<file path="src/rtl/maj_seq_pkg.sv">
// Shared types and constants for the majority-network truth-table sequencer.
// Each program node selects three operands that feed a single MAJ3 gate.
package maj_seq_pkg;

   localparam int NODES    = 8;
   localparam int WORD_W   = 32;
   localparam int PATTERNS = 128;

   localparam logic [3:0] SEL_X0        = 4'd0;
   localparam logic [3:0] SEL_X1        = 4'd1;
   localparam logic [3:0] SEL_X2        = 4'd2;
   localparam logic [3:0] SEL_X3        = 4'd3;
   localparam logic [3:0] SEL_X4        = 4'd4;
   localparam logic [3:0] SEL_X5        = 4'd5;
   localparam logic [3:0] SEL_X6        = 4'd6;
   localparam logic [3:0] SEL_ZERO      = 4'd7;
   localparam logic [3:0] SEL_NODE_BASE = 4'd8;

   typedef enum logic [1:0] {
      ST_IDLE,
      ST_EVAL,
      ST_EMIT
   } state_e;

   typedef struct packed {
      logic [3:0] selC;
      logic [3:0] selB;
      logic [3:0] selA;
   } node_cfg_t;

   localparam node_cfg_t NODE_RESET = '{selC: SEL_ZERO, selB: SEL_ZERO, selA: SEL_ZERO};

   // A node may only read nodes evaluated earlier in the current pattern.
   function automatic logic selectOperand(input logic [3:0] sel,
                                          input logic [6:0] pat,
                                          input logic [7:0] vals,
                                          input logic [2:0] cur);
      logic bitVal;
      bitVal = 1'b0;
      if (sel < SEL_ZERO) begin
         bitVal = pat[sel[2:0]];
      end else if (sel >= SEL_NODE_BASE && sel[2:0] < cur) begin
         bitVal = vals[sel[2:0]];
      end
      return bitVal;
   endfunction

endpackage

</file>
<file path="src/rtl/maj3_cell.sv">
// Three-input majority gate, the only arithmetic element of the sequencer.
module maj3_cell (
   input  logic a_i,
   input  logic b_i,
   input  logic c_i,
   output logic y_o
);

   assign y_o = (a_i & b_i) | (a_i & c_i) | (b_i & c_i);

endmodule

</file>
<file path="src/rtl/maj_net_sequencer.sv">
// Sweeps all 128 input patterns through a programmable MAJ3 network, one node
// per cycle, and streams the resulting truth table as four 32-bit words.
module maj_net_sequencer
   import maj_seq_pkg::*;
#(
   parameter int NODES = maj_seq_pkg::NODES
) (
   input  logic                clk,
   input  logic                rst,
   input  logic                cfg_we,
   input  logic [2:0]          cfg_addr,
   input  logic [11:0]         cfg_data,
   input  logic                len_we,
   input  logic [2:0]          len_data,
   input  logic                start,
   output logic                busy,
   output logic                done,
   output logic                tt_valid,
   input  logic                tt_ready,
   output logic [WORD_W-1:0]   tt_data,
   output logic [1:0]          tt_idx
);

   localparam int PAT_W = $clog2(PATTERNS);

   state_e                  state_q, state_d;
   node_cfg_t [NODES-1:0]   prog_q, prog_d;
   logic [2:0]              len_q, len_d;
   logic [2:0]              node_q, node_d;
   logic [PAT_W-1:0]        pat_q, pat_d;
   logic [NODES-1:0]        nodeVal_q, nodeVal_d;
   logic [WORD_W-1:0]       ttData_q, ttData_d;
   logic [1:0]              ttIdx_q, ttIdx_d;
   logic                    done_q, done_d;

   node_cfg_t curCfg;
   logic      opA, opB, opC, majOut;

   assign curCfg = prog_q[node_q];
   assign opA    = selectOperand(curCfg.selA, pat_q, nodeVal_q, node_q);
   assign opB    = selectOperand(curCfg.selB, pat_q, nodeVal_q, node_q);
   assign opC    = selectOperand(curCfg.selC, pat_q, nodeVal_q, node_q);

   maj3_cell u_maj3 (
      .a_i (opA),
      .b_i (opB),
      .c_i (opC),
      .y_o (majOut)
   );

   always_comb begin
      state_d   = state_q;
      prog_d    = prog_q;
      len_d     = len_q;
      node_d    = node_q;
      pat_d     = pat_q;
      nodeVal_d = nodeVal_q;
      ttData_d  = ttData_q;
      ttIdx_d   = ttIdx_q;
      done_d    = 1'b0;

      case (state_q)
         ST_IDLE: begin
            if (cfg_we) begin
               prog_d[cfg_addr] = node_cfg_t'(cfg_data);
            end
            if (len_we) begin
               len_d = len_data;
            end
            if (start) begin
               state_d   = ST_EVAL;
               node_d    = '0;
               pat_d     = '0;
               nodeVal_d = '0;
            end
         end
         ST_EVAL: begin
            // The last program node is the function output for this pattern.
            if (node_q == len_q) begin
               ttData_d[pat_q[4:0]] = majOut;
               nodeVal_d = '0;
               node_d    = '0;
               pat_d     = pat_q + 7'd1;
               if (pat_q[4:0] == 5'd31) begin
                  state_d = ST_EMIT;
                  ttIdx_d = pat_q[6:5];
               end
            end else begin
               nodeVal_d[node_q] = majOut;
               node_d            = node_q + 3'd1;
            end
         end
         ST_EMIT: begin
            if (tt_ready) begin
               if (ttIdx_q == 2'd3) begin
                  state_d = ST_IDLE;
                  done_d  = 1'b1;
               end else begin
                  state_d = ST_EVAL;
               end
            end
         end
         default: begin
            state_d = ST_IDLE;
         end
      endcase
   end

   always_ff @(posedge clk) begin
      if (rst) begin
         state_q   <= ST_IDLE;
         prog_q    <= {NODES{NODE_RESET}};
         len_q     <= '0;
         node_q    <= '0;
         pat_q     <= '0;
         nodeVal_q <= '0;
         ttData_q  <= '0;
         ttIdx_q   <= '0;
         done_q    <= 1'b0;
      end else begin
         state_q   <= state_d;
         prog_q    <= prog_d;
         len_q     <= len_d;
         node_q    <= node_d;
         pat_q     <= pat_d;
         nodeVal_q <= nodeVal_d;
         ttData_q  <= ttData_d;
         ttIdx_q   <= ttIdx_d;
         done_q    <= done_d;
      end
   end

   assign busy     = (state_q != ST_IDLE);
   assign tt_valid = (state_q == ST_EMIT);
   assign tt_data  = ttData_q;
   assign tt_idx   = ttIdx_q;
   assign done     = done_q;

endmodule

</file>
<file path="config.mk">
export PLATFORM = asap7
export DESIGN_NAME = maj_net_sequencer
export DESIGN_NICKNAME = d
export VERILOG_FILES = /design/src/rtl/maj_seq_pkg.sv /design/src/rtl/maj3_cell.sv /design/src/rtl/maj_net_sequencer.sv
export SDC_FILE = /design/constraint.sdc
export NUM_CORES = 1
export LEC_CHECK = 0
export BUFFER_PORTS_ARGS = -buffer_cell BUFx2_ASAP7_75t_R
export CAP_MARGIN = 20
export CORE_ASPECT_RATIO = 0.9
export CORE_MARGIN = 0.5
export CORE_UTILIZATION = 60
export CORNER = BC
export CTS_BUF_LIST = BUFx8_ASAP7_75t_R
export DETAILED_ROUTE_END_ITERATION = 8
export GPL_ROUTABILITY_DRIVEN = 0
export PLACE_DENSITY = 0.87
export SETUP_SLACK_MARGIN = 20.0
export SLEW_MARGIN = 40
export SYNTH_ARGS = -nofsm -noshare
export SYNTH_HDL_FRONTEND = slang
export SYNTH_HIERARCHICAL = 1
export SYNTH_MINIMUM_KEEP_SIZE = 0
export SYNTH_SLANG_ARGS = --single-unit
</file>
<file path="constraint.sdc">
# times in ps, capacitances in fF
create_clock -name clk -period 430 [get_ports clk]
set_clock_uncertainty 5 [all_clocks]
set_input_delay 21.5 -clock clk [delete_from_list [all_inputs] [get_ports clk]]
set_output_delay 21.5 -clock clk [all_outputs]
set_load 5 [all_outputs]
</file>
==> run metrics, run 1 <==
status=complete, no violations; Crit path required time=473 ps; RSZ-0062 raised after global routing=no; Num CTS Buffers=17; final core utilization=0.665; Worst Reg-to-Reg Cells=11; Critical Path AT=441 ps; Hold Crit Class=in -> reg; Hold WS=1.99 ps; latest clock arrival within the worst-skew pair=50 ps; Max Clk Rate=2510 MHz; nets=1107; Layout area overhead=7.99%; grt total ovfl=0; largest net degree at the start of global routing=83; crit path max fanout=32; standard-cell rows=50; Avg Inst Size Synth=0.120 sq um; final worst path period share=0.927; setup_tns=0 ps; synth top area cells=DFFHQNx1, NAND2x1, AO21x1; pwr/cell area=8990 nW/um^2; final hold violation count=0; Synth area leader=DFFHQNx1; Clk network pwr share=0.385; max_slew headroom=0.435; CP max-delay cell=OA211x2; switching power total=0.000376 W; Vias/cell=7.76; Syn Inst Count=1052; Reg power frac=0.459; Seq cells post-synth=154; DRC viols=0; WS Path Type=reg -> reg; share of cells above drive strength 1=0.314; startpoint types=flip-flop; crit end category=flip-flop; die height=14.8 um; Die Area=241 sq um; CTS clk-pin slew, worst paths=16 ps; Hold Crit Depth=3; commonest cells after routing, fill and taps aside=DFFHQNx1, NAND2x1, AO21x1; vias in the first global route=8169; Max Cap Viol=0; Pre-Repair DR Iteration Count=4; n_diodes=0; CTS tree=built; DR iter-0 viols=274; Sw Ratio=0.306; Cell Chain, Critical Path=INVx1 -> OA211x2 -> AOI211x1 -> NOR2x2 -> OA211x2 -> OR4x1 -> AO221x1 -> MAJx2 -> BUFx3 -> OR3x1 -> OA211x2; Total GRT Usage=0.126; core area=206 sq um; clk root buf=BUFx8; Post-DP HPWL=1660 um; Final Setup Violations=0; syn nets=1076; most common cell after layout, fill and taps aside=DFFHQNx1; clock buffer depth=2; CTS H-tree lvls=4; Filler cells=1033; final slew viol count=0; Wirelength per Cell=2.06 um; setup ws final=31.4 ps; CP dominant cell by count=OA211x2; clk sink count=154; Post-DRT Antenna Nets=0; port bufs=60; mapped cell area=127 sq um; Comb power frac=0.156; DRT Wirelength=2460 um; peak supply drop=3.48 mV; Die X=16.3 um; Ports=61; Initial Util=0.616; cell internal pwr=0.000852 W; Slew @ Worst Pin=181 ps; Yosys warnings=33; Leakage Power=92.8 nW; register area share after synthesis=0.355; Tmin final=399 ps; pre-CTS worst setup slack=32.7 ps; share of the synthesized area in the top cell type=0.355; first-pass GRT wire length=3930 um; max incr delay on CP=55 ps; Yosys cell types=42; via count=9285
## metrics by stage
stage                     cell area [sq um]  total power (W)  cells
after global placement                  129         0.000767   1149
after floorplan                         127         0.000749   1052
final                                   137          0.00123   1196
after global routing                    137          0.00125   1196
after CTS                               136          0.00123   1193
after detailed placement                129         0.000768   1149
## cell families (layout without fill, tap and decap cells)
| kind of cell | Yosys count | in the layout | synth area share |
|---|---|---|---|
| compound gates | 267 | 267 | 0.231 |
| fa+ha+maj | 3 | 3 | 0.00311 |
| flops | 154 | 154 | 0.355 |
| simple gates | 455 | 455 | 0.322 |
| xor+xnor | 5 | 5 | 0.00645 |
| buf+inv | 168 | 212 | 0.0821 |
## cell usage after synthesis
| cell | number |
|---|---|
| AO21x1 | 92 |
| AO33x2 | 1 |
| INVx1 | 91 |
| AO22x1 | 3 |
| AOI22x1 | 5 |
| AND4x1 | 4 |
| NOR3x1 | 5 |
| BUFx4f | 3 |
| NAND3x1 | 1 |
| AND5x1 | 3 |
| BUFx2 | 62 |
| XNOR2x2 | 2 |
| DFFHQNx1 | 154 |
| AO32x1 | 2 |
| BUFx3 | 4 |
| OR3x2 | 3 |
| BUFx12f | 1 |
| OR5x1 | 2 |
| AND3x1 | 61 |
| NOR2x2 | 1 |
| AOI211x1 | 6 |
| XOR2x2 | 2 |
| OR2x2 | 82 |
| AND2x2 | 30 |
| INVx2 | 1 |
| OA22x2 | 1 |
| OAI22x1 | 6 |
| AO221x1 | 7 |
| XOR2x1 | 1 |
| NOR2x1 | 25 |
| OR3x1 | 75 |
| MAJx2 | 3 |
| OA31x2 | 1 |
| OAI21x1 | 31 |
| NAND2x1 | 144 |
| AND3x2 | 3 |
| OA211x2 | 66 |
| AO31x2 | 1 |
| OR4x1 | 16 |
| OA21x2 | 26 |
| BUFx6f | 6 |
| AOI21x1 | 19 |
## sequential cells by signal, indices dropped and copies added, names as in the netlist
signal and count:
pat_q 7, prog_q 96, state_q 2, node_q 3, tt_data 32, nodeVal_q 8, done 1, len_q 3
tt_idx 2
## final cells by class
cell class | count | area (sq um) | area share
Multi-Input combinational cell | 730 | 71.3 | 0.522
Sequential cell | 154 | 44.9 | 0.329
Timing Repair Buffer | 88 | 7.33 | 0.0536
Inverter | 92 | 4.04 | 0.0295
Clock inverter | 15 | 3.24 | 0.0237
Clock buffer | 17 | 2.97 | 0.0218
Tap cell | 100 | 2.92 | 0.0213
## power by group through the flow
| stage | clock (W) | combinational, W | sequential, W |
|---|---|---|---|
| 3_5_place_dp | 0 | 0.000185 | 0.000584 |
| 6_report | 0.000472 | 0.000192 | 0.000564 |
| 5_1_grt | 0.000490 | 0.000199 | 0.000565 |
| 4_1_cts | 0.000472 | 0.000188 | 0.000565 |
| 2_1_floorplan | 0 | 0.000169 | 0.000580 |
| 3_3_place_gp | 0 | 0.000183 | 0.000584 |
## final timing paths
check	start	endpoint	slack (ps)
max reg2reg	node_q[0]	tt_data[8]	31
min reg2reg	tt_data[13]	tt_data[13]	40
min	cfg_data[9]	prog_q[45]	2
max	node_q[0]	tt_data[8]	31
## repair_timing
item | CTS | global route
endpoints found under the hold margin | 30 | 8
setup buffers | 0 | 0
hold buffers | 12 | 1
resized for setup | 0 | 0
## worst max-delay path: cells and delay by family (launching register included)
family	cells	cell delay [ps]
buf+inv	2	78
simple gates	3	77
compound gates	5	160
fa+ha+maj	1	21
flops	1	42
## metal layers
metal | global-route usage | up-vias | wire length [um]
M7 | 0 | - | 0
M6 | 0 | 0 | 0
M5 | 0.0276 | 0 | 51
M4 | 0.0303 | 79 | 233
M3 | 0.253 | 621 | 1230
M2 | 0.300 | 4942 | 951
M1 | - | 3643 | -
No activity file was read; power rests on OpenSTA's default activity.
==> run 2, diff against run 1 <==
--- a/config.mk
+++ b/config.mk
@@ -9,16 +9,14 @@
 export CAP_MARGIN = 20
 export CORE_ASPECT_RATIO = 0.9
 export CORE_MARGIN = 0.5
-export CORE_UTILIZATION = 60
+export CORE_UTILIZATION = 35
 export CORNER = BC
 export CTS_BUF_LIST = BUFx8_ASAP7_75t_R
 export DETAILED_ROUTE_END_ITERATION = 8
 export GPL_ROUTABILITY_DRIVEN = 0
-export PLACE_DENSITY = 0.87
+export PLACE_DENSITY = 0.59
 export SETUP_SLACK_MARGIN = 20.0
 export SLEW_MARGIN = 40
 export SYNTH_ARGS = -nofsm -noshare
 export SYNTH_HDL_FRONTEND = slang
-export SYNTH_HIERARCHICAL = 1
-export SYNTH_MINIMUM_KEEP_SIZE = 0
 export SYNTH_SLANG_ARGS = --single-unit
==> run 2 against run 1 <==
Compared with the run above: maximum frequency increased by 3.7%; first-iteration DRC count is 19% lower; final area down 2.5%; synthesized cell count shrank 2.7%; critical endpoint is now tt_data[21].
==> run metrics, run 2 <==
max incr delay on CP=48 ps (was 55 ps); Crit path required time=473 ps (about the same); Total GRT Usage=0.0840 (was 0.126); setup ws final=45.7 ps (was 31.4 ps); share of cells above drive strength 1=0.357 (was 0.314); n_diodes=0 (unchanged); RSZ-0062 raised after global routing=no (unchanged); syn nets=1048 (was 1076); DRT Wirelength=2730 um (was 2460 um); Comb power frac=0.142 (was 0.156); Ports=61 (unchanged); Reg power frac=0.481 (was 0.459); CTS clk-pin slew, worst paths=16 ps (about the same); Tmin final=384 ps (was 399 ps); Seq cells post-synth=154 (unchanged); final hold violation count=0 (unchanged); Most used DFF post-synth=DFFHQNx1 (unchanged); Clk network pwr share=0.378 (was 0.385); commonest cells after routing, fill and taps aside=NAND2x1, DFFHQNx1, OA211x2 (was DFFHQNx1, NAND2x1, AO21x1); max_slew headroom=0.443 (was 0.435); Yosys cell types=38 (was 42); final core utilization=0.384 (was 0.665); Post-DRT Antenna Nets=0 (unchanged); WS Path Type=reg -> reg (unchanged); Syn Inst Count=1024 (was 1052); Slew @ Worst Pin=178 ps (was 181 ps); CP max-delay cell=DFFHQNx1 (was OA211x2); vias in the first global route=7814 (was 8169); CP dominant cell by count=OA211x2 (unchanged); share of the synthesized area in the top cell type=0.363 (was 0.355); # Post-CTS Setup Buffers=0 (unchanged); Die Area=392 sq um (was 241 sq um); largest net degree at the start of global routing=51 (was 83); pre-CTS worst setup slack=48.0 ps (was 32.7 ps); synth top area cells=DFFHQNx1, NAND2x1, OA211x2 (was DFFHQNx1, NAND2x1, AO21x1); Post-DP HPWL=1830 um (was 1660 um); Max Clk Rate=2600 MHz (was 2510 MHz); Num CTS Buffers=17 (unchanged); commonest cells in the netlist=NAND2x1, DFFHQNx1, OA211x2 (was DFFHQNx1, NAND2x1, AO21x1); Critical Path AT=427 ps (was 441 ps); DRC viols=0 (unchanged); most numerous cell in the Yosys netlist=NAND2x1 (was DFFHQNx1); die height=18.8 um (was 14.8 um); standard-cell rows=65 (was 50); via count=8997 (was 9285); Hold Crit Class=in -> reg (unchanged); CTS H-tree lvls=4 (unchanged); most common cell after layout, fill and taps aside=NAND2x1 (was DFFHQNx1); status=complete, no violations (unchanged); Die X=20.8 um (was 16.3 um); DR iter-0 viols=222 (was 274); Initial Util=0.357 (was 0.616); pwr/cell area=8800 nW/um^2 (was 8990 nW/um^2); first-pass GRT wire length=4160 um (was 3930 um); core area=347 sq um (was 206 sq um); Layout area overhead=7.71% (was 7.99%); Vias/cell=7.47 (was 7.76); cell internal pwr=0.000827 W (was 0.000852 W); Largest Register=prog_q (unchanged); clock buffer depth=2 (unchanged); register area share after synthesis=0.363 (was 0.355); Sw Ratio=0.295 (was 0.306); crit path max fanout=40 (was 32); latest clock arrival within the worst-skew pair=51 ps (was 50 ps); crit end category=flip-flop (unchanged); clk root buf=BUFx8 (unchanged); setup_tns=0 ps (unchanged); Yosys warnings=1 (was 33); mapped cell area=124 sq um (was 127 sq um); clk sink count=154 (unchanged); Leakage Power=92.8 nW (about the same); CTS tree=built (unchanged); peak supply drop=2.86 mV (was 3.48 mV); final worst path period share=0.894 (was 0.927); max FFs per register=96 (unchanged); startpoint types=flip-flop (unchanged); port bufs=60 (unchanged); Cell Chain, Critical Path=BUFx6f -> AND2x2 -> AOI21x1 -> AO32x1 -> NOR2x1 -> OA211x2 -> OA211x2 -> OR4x1 -> MAJx2 -> OA211x2 (was INVx1 -> OA211x2 -> AOI211x1 -> NOR2x2 -> OA211x2 -> OR4x1 -> AO221x1 -> MAJx2 -> BUFx3 -> OR3x1 -> OA211x2); Pre-Repair DR Iteration Count=4 (unchanged); grt total ovfl=0 (unchanged); Avg Inst Size Synth=0.121 sq um (was 0.120 sq um); Async S/R FF share, synth=0 (unchanged); final slew viol count=0 (unchanged); switching power total=0.000347 W (was 0.000376 W); nets=1086 (was 1107); Synth area leader=DFFHQNx1 (unchanged); Final Setup Violations=0 (unchanged); Wirelength per Cell=2.26 um (was 2.06 um); Max Cap Viol=0 (unchanged)
-- run 2: cell types whose count changed after synthesis, sizes merged, moves of 12 or more --
cell / before / now
OR2: 82 / 106
OA21: 26 / 8
BUF: 76 / 63
NAND2: 144 / 187
OAI21: 31 / 13
AND3: 64 / 20
NOR2: 26 / 14
OA211: 66 / 112
AO21: 92 / 110
OR3: 78 / 59
-- run 2: cell type report --
cell class                 count  area, sq um
tap                          130         3.79
fill                        1715          214
clock buffer                  17         2.97
timing repair buffer          82         6.17
sequential                   154         44.9
clock inverter                15         1.85
multi-input combinational    715         69.5
inverter                      92         4.05
-- run 2: per-layer routing --
metal / vias up / routed length (um) / GRT usage
M2: 4959 / 1240 / 0.221
M1: 3545 / - / -
M6: 0 / 0 / 0
M7: - / 0 / 0
M3: 450 / 1240 / 0.153
M5: 0 / 33 / 0.0153
M4: 43 / 206 / 0.0213
-- run 2: repair_timing --
action                    in CTS  in global routing
gates resized for setup        0                  0
hold buffers                  13                  0
hold endpoints to repair      36                  0
-- run 2: cell families (layout without fill, tap and decap cells) --
kind of cell	count (synthesis)	count (layout)	synth area share
AOI/OAI and AO/OA	283	283	0.250
xor gates and xnor gates	4	4	0.00519
adders and majority gates	1	1	0.00106
buffers and inverters	155	206	0.0752
DFF	154	154	0.363
and+or+nand+nor	427	427	0.306
-- run 2: power groups by stage --
stage | registers (W) | logic [W] | clock network (W)
after floorplan | 0.000581 | 0.000145 | 0
after global routing | 0.000564 | 0.000174 | 0.000464
after CTS | 0.000564 | 0.000166 | 0.000448
final | 0.000564 | 0.000166 | 0.000443
after global placement | 0.000583 | 0.000163 | 0
after detailed placement | 0.000583 | 0.000163 | 0
-- run 2: critical path, delay by kind of cell, from the launching register on --
kind,cells,cell delay [ps]
fa+ha+maj,1,47
buf+inv,1,27
compound gates,5,148
flops,1,48
simple gates,3,81
-- run 2: stage by stage --
stage	total power, W	hold slack (ps)	instance area, sq um	cells
floorplan	0.000725	21.3	124	1024
global placement	0.000746	37.1	127	1160
detailed placement	0.000746	37.2	127	1160
CTS	0.00118	0.251	133	1205
global route	0.00120	1.20	133	1205
finish	0.00117	0.936	133	1205
-- run 2: final timing paths --
path / from / end / slack (ps) / depth (start not counted)
max: node_q[0] / tt_data[21] / 46 / 10
min: cfg_data[5] / prog_q[53] / 0.9 / 3
max reg2reg: node_q[0] / tt_data[21] / 46 / 10
min reg2reg: prog_q[74] / prog_q[74] / 42 / 2
==> run 3, diff against run 2 <==
--- a/config.mk
+++ b/config.mk
@@ -5,7 +5,7 @@
 export SDC_FILE = /design/constraint.sdc
 export NUM_CORES = 1
 export LEC_CHECK = 0
-export BUFFER_PORTS_ARGS = -buffer_cell BUFx2_ASAP7_75t_R
+export BUFFER_PORTS_ARGS = -buffer_cell BUFx4_ASAP7_75t_R
 export CAP_MARGIN = 20
 export CORE_ASPECT_RATIO = 0.9
 export CORE_MARGIN = 0.5
@@ -19,4 +19,6 @@
 export SLEW_MARGIN = 40
 export SYNTH_ARGS = -nofsm -noshare
 export SYNTH_HDL_FRONTEND = slang
+export SYNTH_HIERARCHICAL = 1
+export SYNTH_MINIMUM_KEEP_SIZE = 0
 export SYNTH_SLANG_ARGS = --single-unit
==> run 3 against run 2 <==
Compared with the run above: sequential power about the same; total power down 0.14%; combinational power up 17%; final cell count up 1.5%; sequential share of layout area down 0.85 points; final area up 2.6%; maximum frequency down 1.5%; register-to-register slack worse by 6 ps; via count up 0.32%; utilization about the same; critical path type unchanged.
==> run metrics, run 3 (synthesis results as in run 1) <==
n_diodes=0 (unchanged); CTS clk-pin slew, worst paths=15 ps (was 16 ps); largest net degree at the start of global routing=84 (was 51); crit end category=flip-flop (unchanged); Max Clk Rate=2560 MHz (was 2600 MHz); WS Path Type=reg -> reg (unchanged); clk sink count=154 (unchanged); crit path max fanout=16 (was 40); Leakage Power=93.7 nW (was 92.8 nW); RR Startpoint=node_q[1] (was node_q[0]); Ports=61 (unchanged); status=complete, no violations (unchanged); # Post-CTS Setup Buffers=0 (unchanged); clock buffer depth=2 (unchanged); final slew viol count=0 (unchanged); DRC viols=0 (unchanged); Post-DP HPWL=1890 um (was 1830 um); Die Area=401 sq um (was 392 sq um); Filler cells=1746 (was 1715); Crit path required time=464 ps (was 473 ps); final worst path period share=0.907 (was 0.894); CP dominant cell by count=OR4x1 (was OA211x2); Post-CTS Hold Buffers=9 (was 13); max FFs per register=96 (unchanged); die height=19.0 um (was 18.8 um); Die X=21.0 um (was 20.8 um); Pre-Repair DR Iteration Count=3 (was 4); final hold violation count=0 (unchanged); Num CTS Buffers=17 (unchanged); Initial Util=0.356 (was 0.357); peak supply drop=2.65 mV (was 2.86 mV); Hold Crit Class=in -> reg (unchanged); CP max-delay cell=DFFHQNx2 (was DFFHQNx1); pwr/cell area=8570 nW/um^2 (was 8800 nW/um^2); CTS H-tree lvls=4 (unchanged); Worst Hold End=nodeVal_q[4] (was prog_q[53]); Vias/cell=7.38 (was 7.47); Slew @ Worst Pin=175 ps (was 178 ps); Total GRT Usage=0.0842 (was 0.0840); Cell Chain, Critical Path=BUFx3 -> NAND2x1 -> OA211x2 -> OR4x1 -> AND2x2 -> OR4x1 -> AND4x1 -> OAI22x1 -> MAJx2 -> NAND3x1 -> OR5x1 -> OA21x2 -> NOR2x1 (was BUFx6f -> AND2x2 -> AOI21x1 -> AO32x1 -> NOR2x1 -> OA211x2 -> OA211x2 -> OR4x1 -> MAJx2 -> OA211x2); DR iter-0 viols=181 (was 222); hold_sp=rst (was cfg_data[5]); core area=356 sq um (was 347 sq um); Max Cap Viol=0 (unchanged); Final Setup Violations=0 (unchanged); Layout area overhead=8.00% (was 7.71%); register area=44.9 sq um (about the same); pre-CTS worst setup slack=47.3 ps (was 48.0 ps); worst flop-to-flop path endpoint=nodeVal_q[6] (was tt_data[21]); area of the multi-input gates=71.3 sq um (was 69.5 sq um); nets=1104 (was 1086); latest clock arrival within the worst-skew pair=50 ps (was 51 ps); Largest Register=prog_q (unchanged); first-pass GRT wire length=4260 um (was 4160 um); share of cells above drive strength 1=0.309 (was 0.357); Tmin final=390 ps (was 384 ps); DRT Wirelength=2730 um (about the same); startpoint types=flip-flop (unchanged); most common cell after layout, fill and taps aside=DFFHQNx1 (was NAND2x1); setup_tns=0 ps (unchanged); Post-DRT Antenna Nets=0 (unchanged); max incr delay on CP=68 ps (was 48 ps); Worst Reg-to-Reg Cells=13 (was 10); RSZ-0062 raised after global routing=no (unchanged); standard-cell rows=66 (was 65); Critical Path AT=424 ps (was 427 ps); max_slew headroom=0.454 (was 0.443); commonest cells after routing, fill and taps aside=DFFHQNx1, NAND2x1, INVx1 (was NAND2x1, DFFHQNx1, OA211x2); Hold Crit Depth=2 (was 3); FF-to-FF setup slack=40 ps (was 46 ps); setup ws final=39.8 ps (was 45.7 ps); cts repair resizes=0 (unchanged); via count=9026 (was 8997); port bufs=60 (unchanged); vias in the first global route=8021 (was 7814); CTS tree=built (unchanged); grt total ovfl=0 (unchanged); clk root buf=BUFx8 (unchanged); Wirelength per Cell=2.23 um (was 2.26 um)
## run 3: cell count changes in the layout (fill, tap and decap cells not counted), sizes merged, moves of 6 or more
cell / delta
AOI21: +8
OA211: -46
OAI21: +18
OAI22: +6
OA21: +18
NAND2: -43
NOR2: +12
OR4: +11
OR2: -24
OR3: +19
AND3: +44
AO21: -18
## run 3: stage by stage
step	power, W	cell area [sq um]	hold WS [ps]	instances	util
after global routing	0.00120	137	0.628	1223	0.384
after detailed placement	0.000775	132	39.8	1182	0.370
after floorplan	0.000749	127	21.3	1052	-
final	0.00117	137	2.04	1223	0.384
after global placement	0.000775	132	39.8	1182	0.370
after CTS	0.00118	136	0.678	1221	0.383
## run 3: worst max path at each step
stage	start	end	slack, ps
floorplan	node_q[1]	nodeVal_q[6]	75
global placement	node_q[1]	nodeVal_q[6]	50
detailed placement	node_q[1]	nodeVal_q[6]	47
CTS	node_q[1]	nodeVal_q[6]	41
global route	node_q[1]	nodeVal_q[6]	29
finish	node_q[1]	nodeVal_q[6]	40
## run 3: layer usage
layer | vias up | wire length, um | GRT usage
M4 | 60 | 134 | 0.0186
M1 | 3635 | - | -
M3 | 347 | 1340 | 0.163
M2 | 4984 | 1200 | 0.208
M5 | 0 | 51 | 0.0197
M7 | - | 0 | 0
M6 | 0 | 0 | 0
## run 3: area by class of cell
cell class                 instances  share of cell area
clock buffer                      17              0.0218
clock inverter                    13             0.00746
inverter                          92              0.0295
sequential                       154               0.328
multi-input combinational        730               0.521
tap                              132              0.0281
timing repair buffer              85              0.0631
## run 3: critical path, delay by kind of cell (launching register included)
family	cells	cell delay, ps
AND/OR/NAND/NOR	8	175
AO/OA/AOI/OAI	3	56
adder cells (fa/ha/maj)	1	35
flip-flops	1	68
buffers and inverters	1	32
## run 3: report_power, final
group	total (W)	switching, W	internal, W
Sequential	0.000566	0.0000113	0.000554
Clock	0.000411	0.000217	0.000194
Combinational	0.000195	0.000106	0.0000892
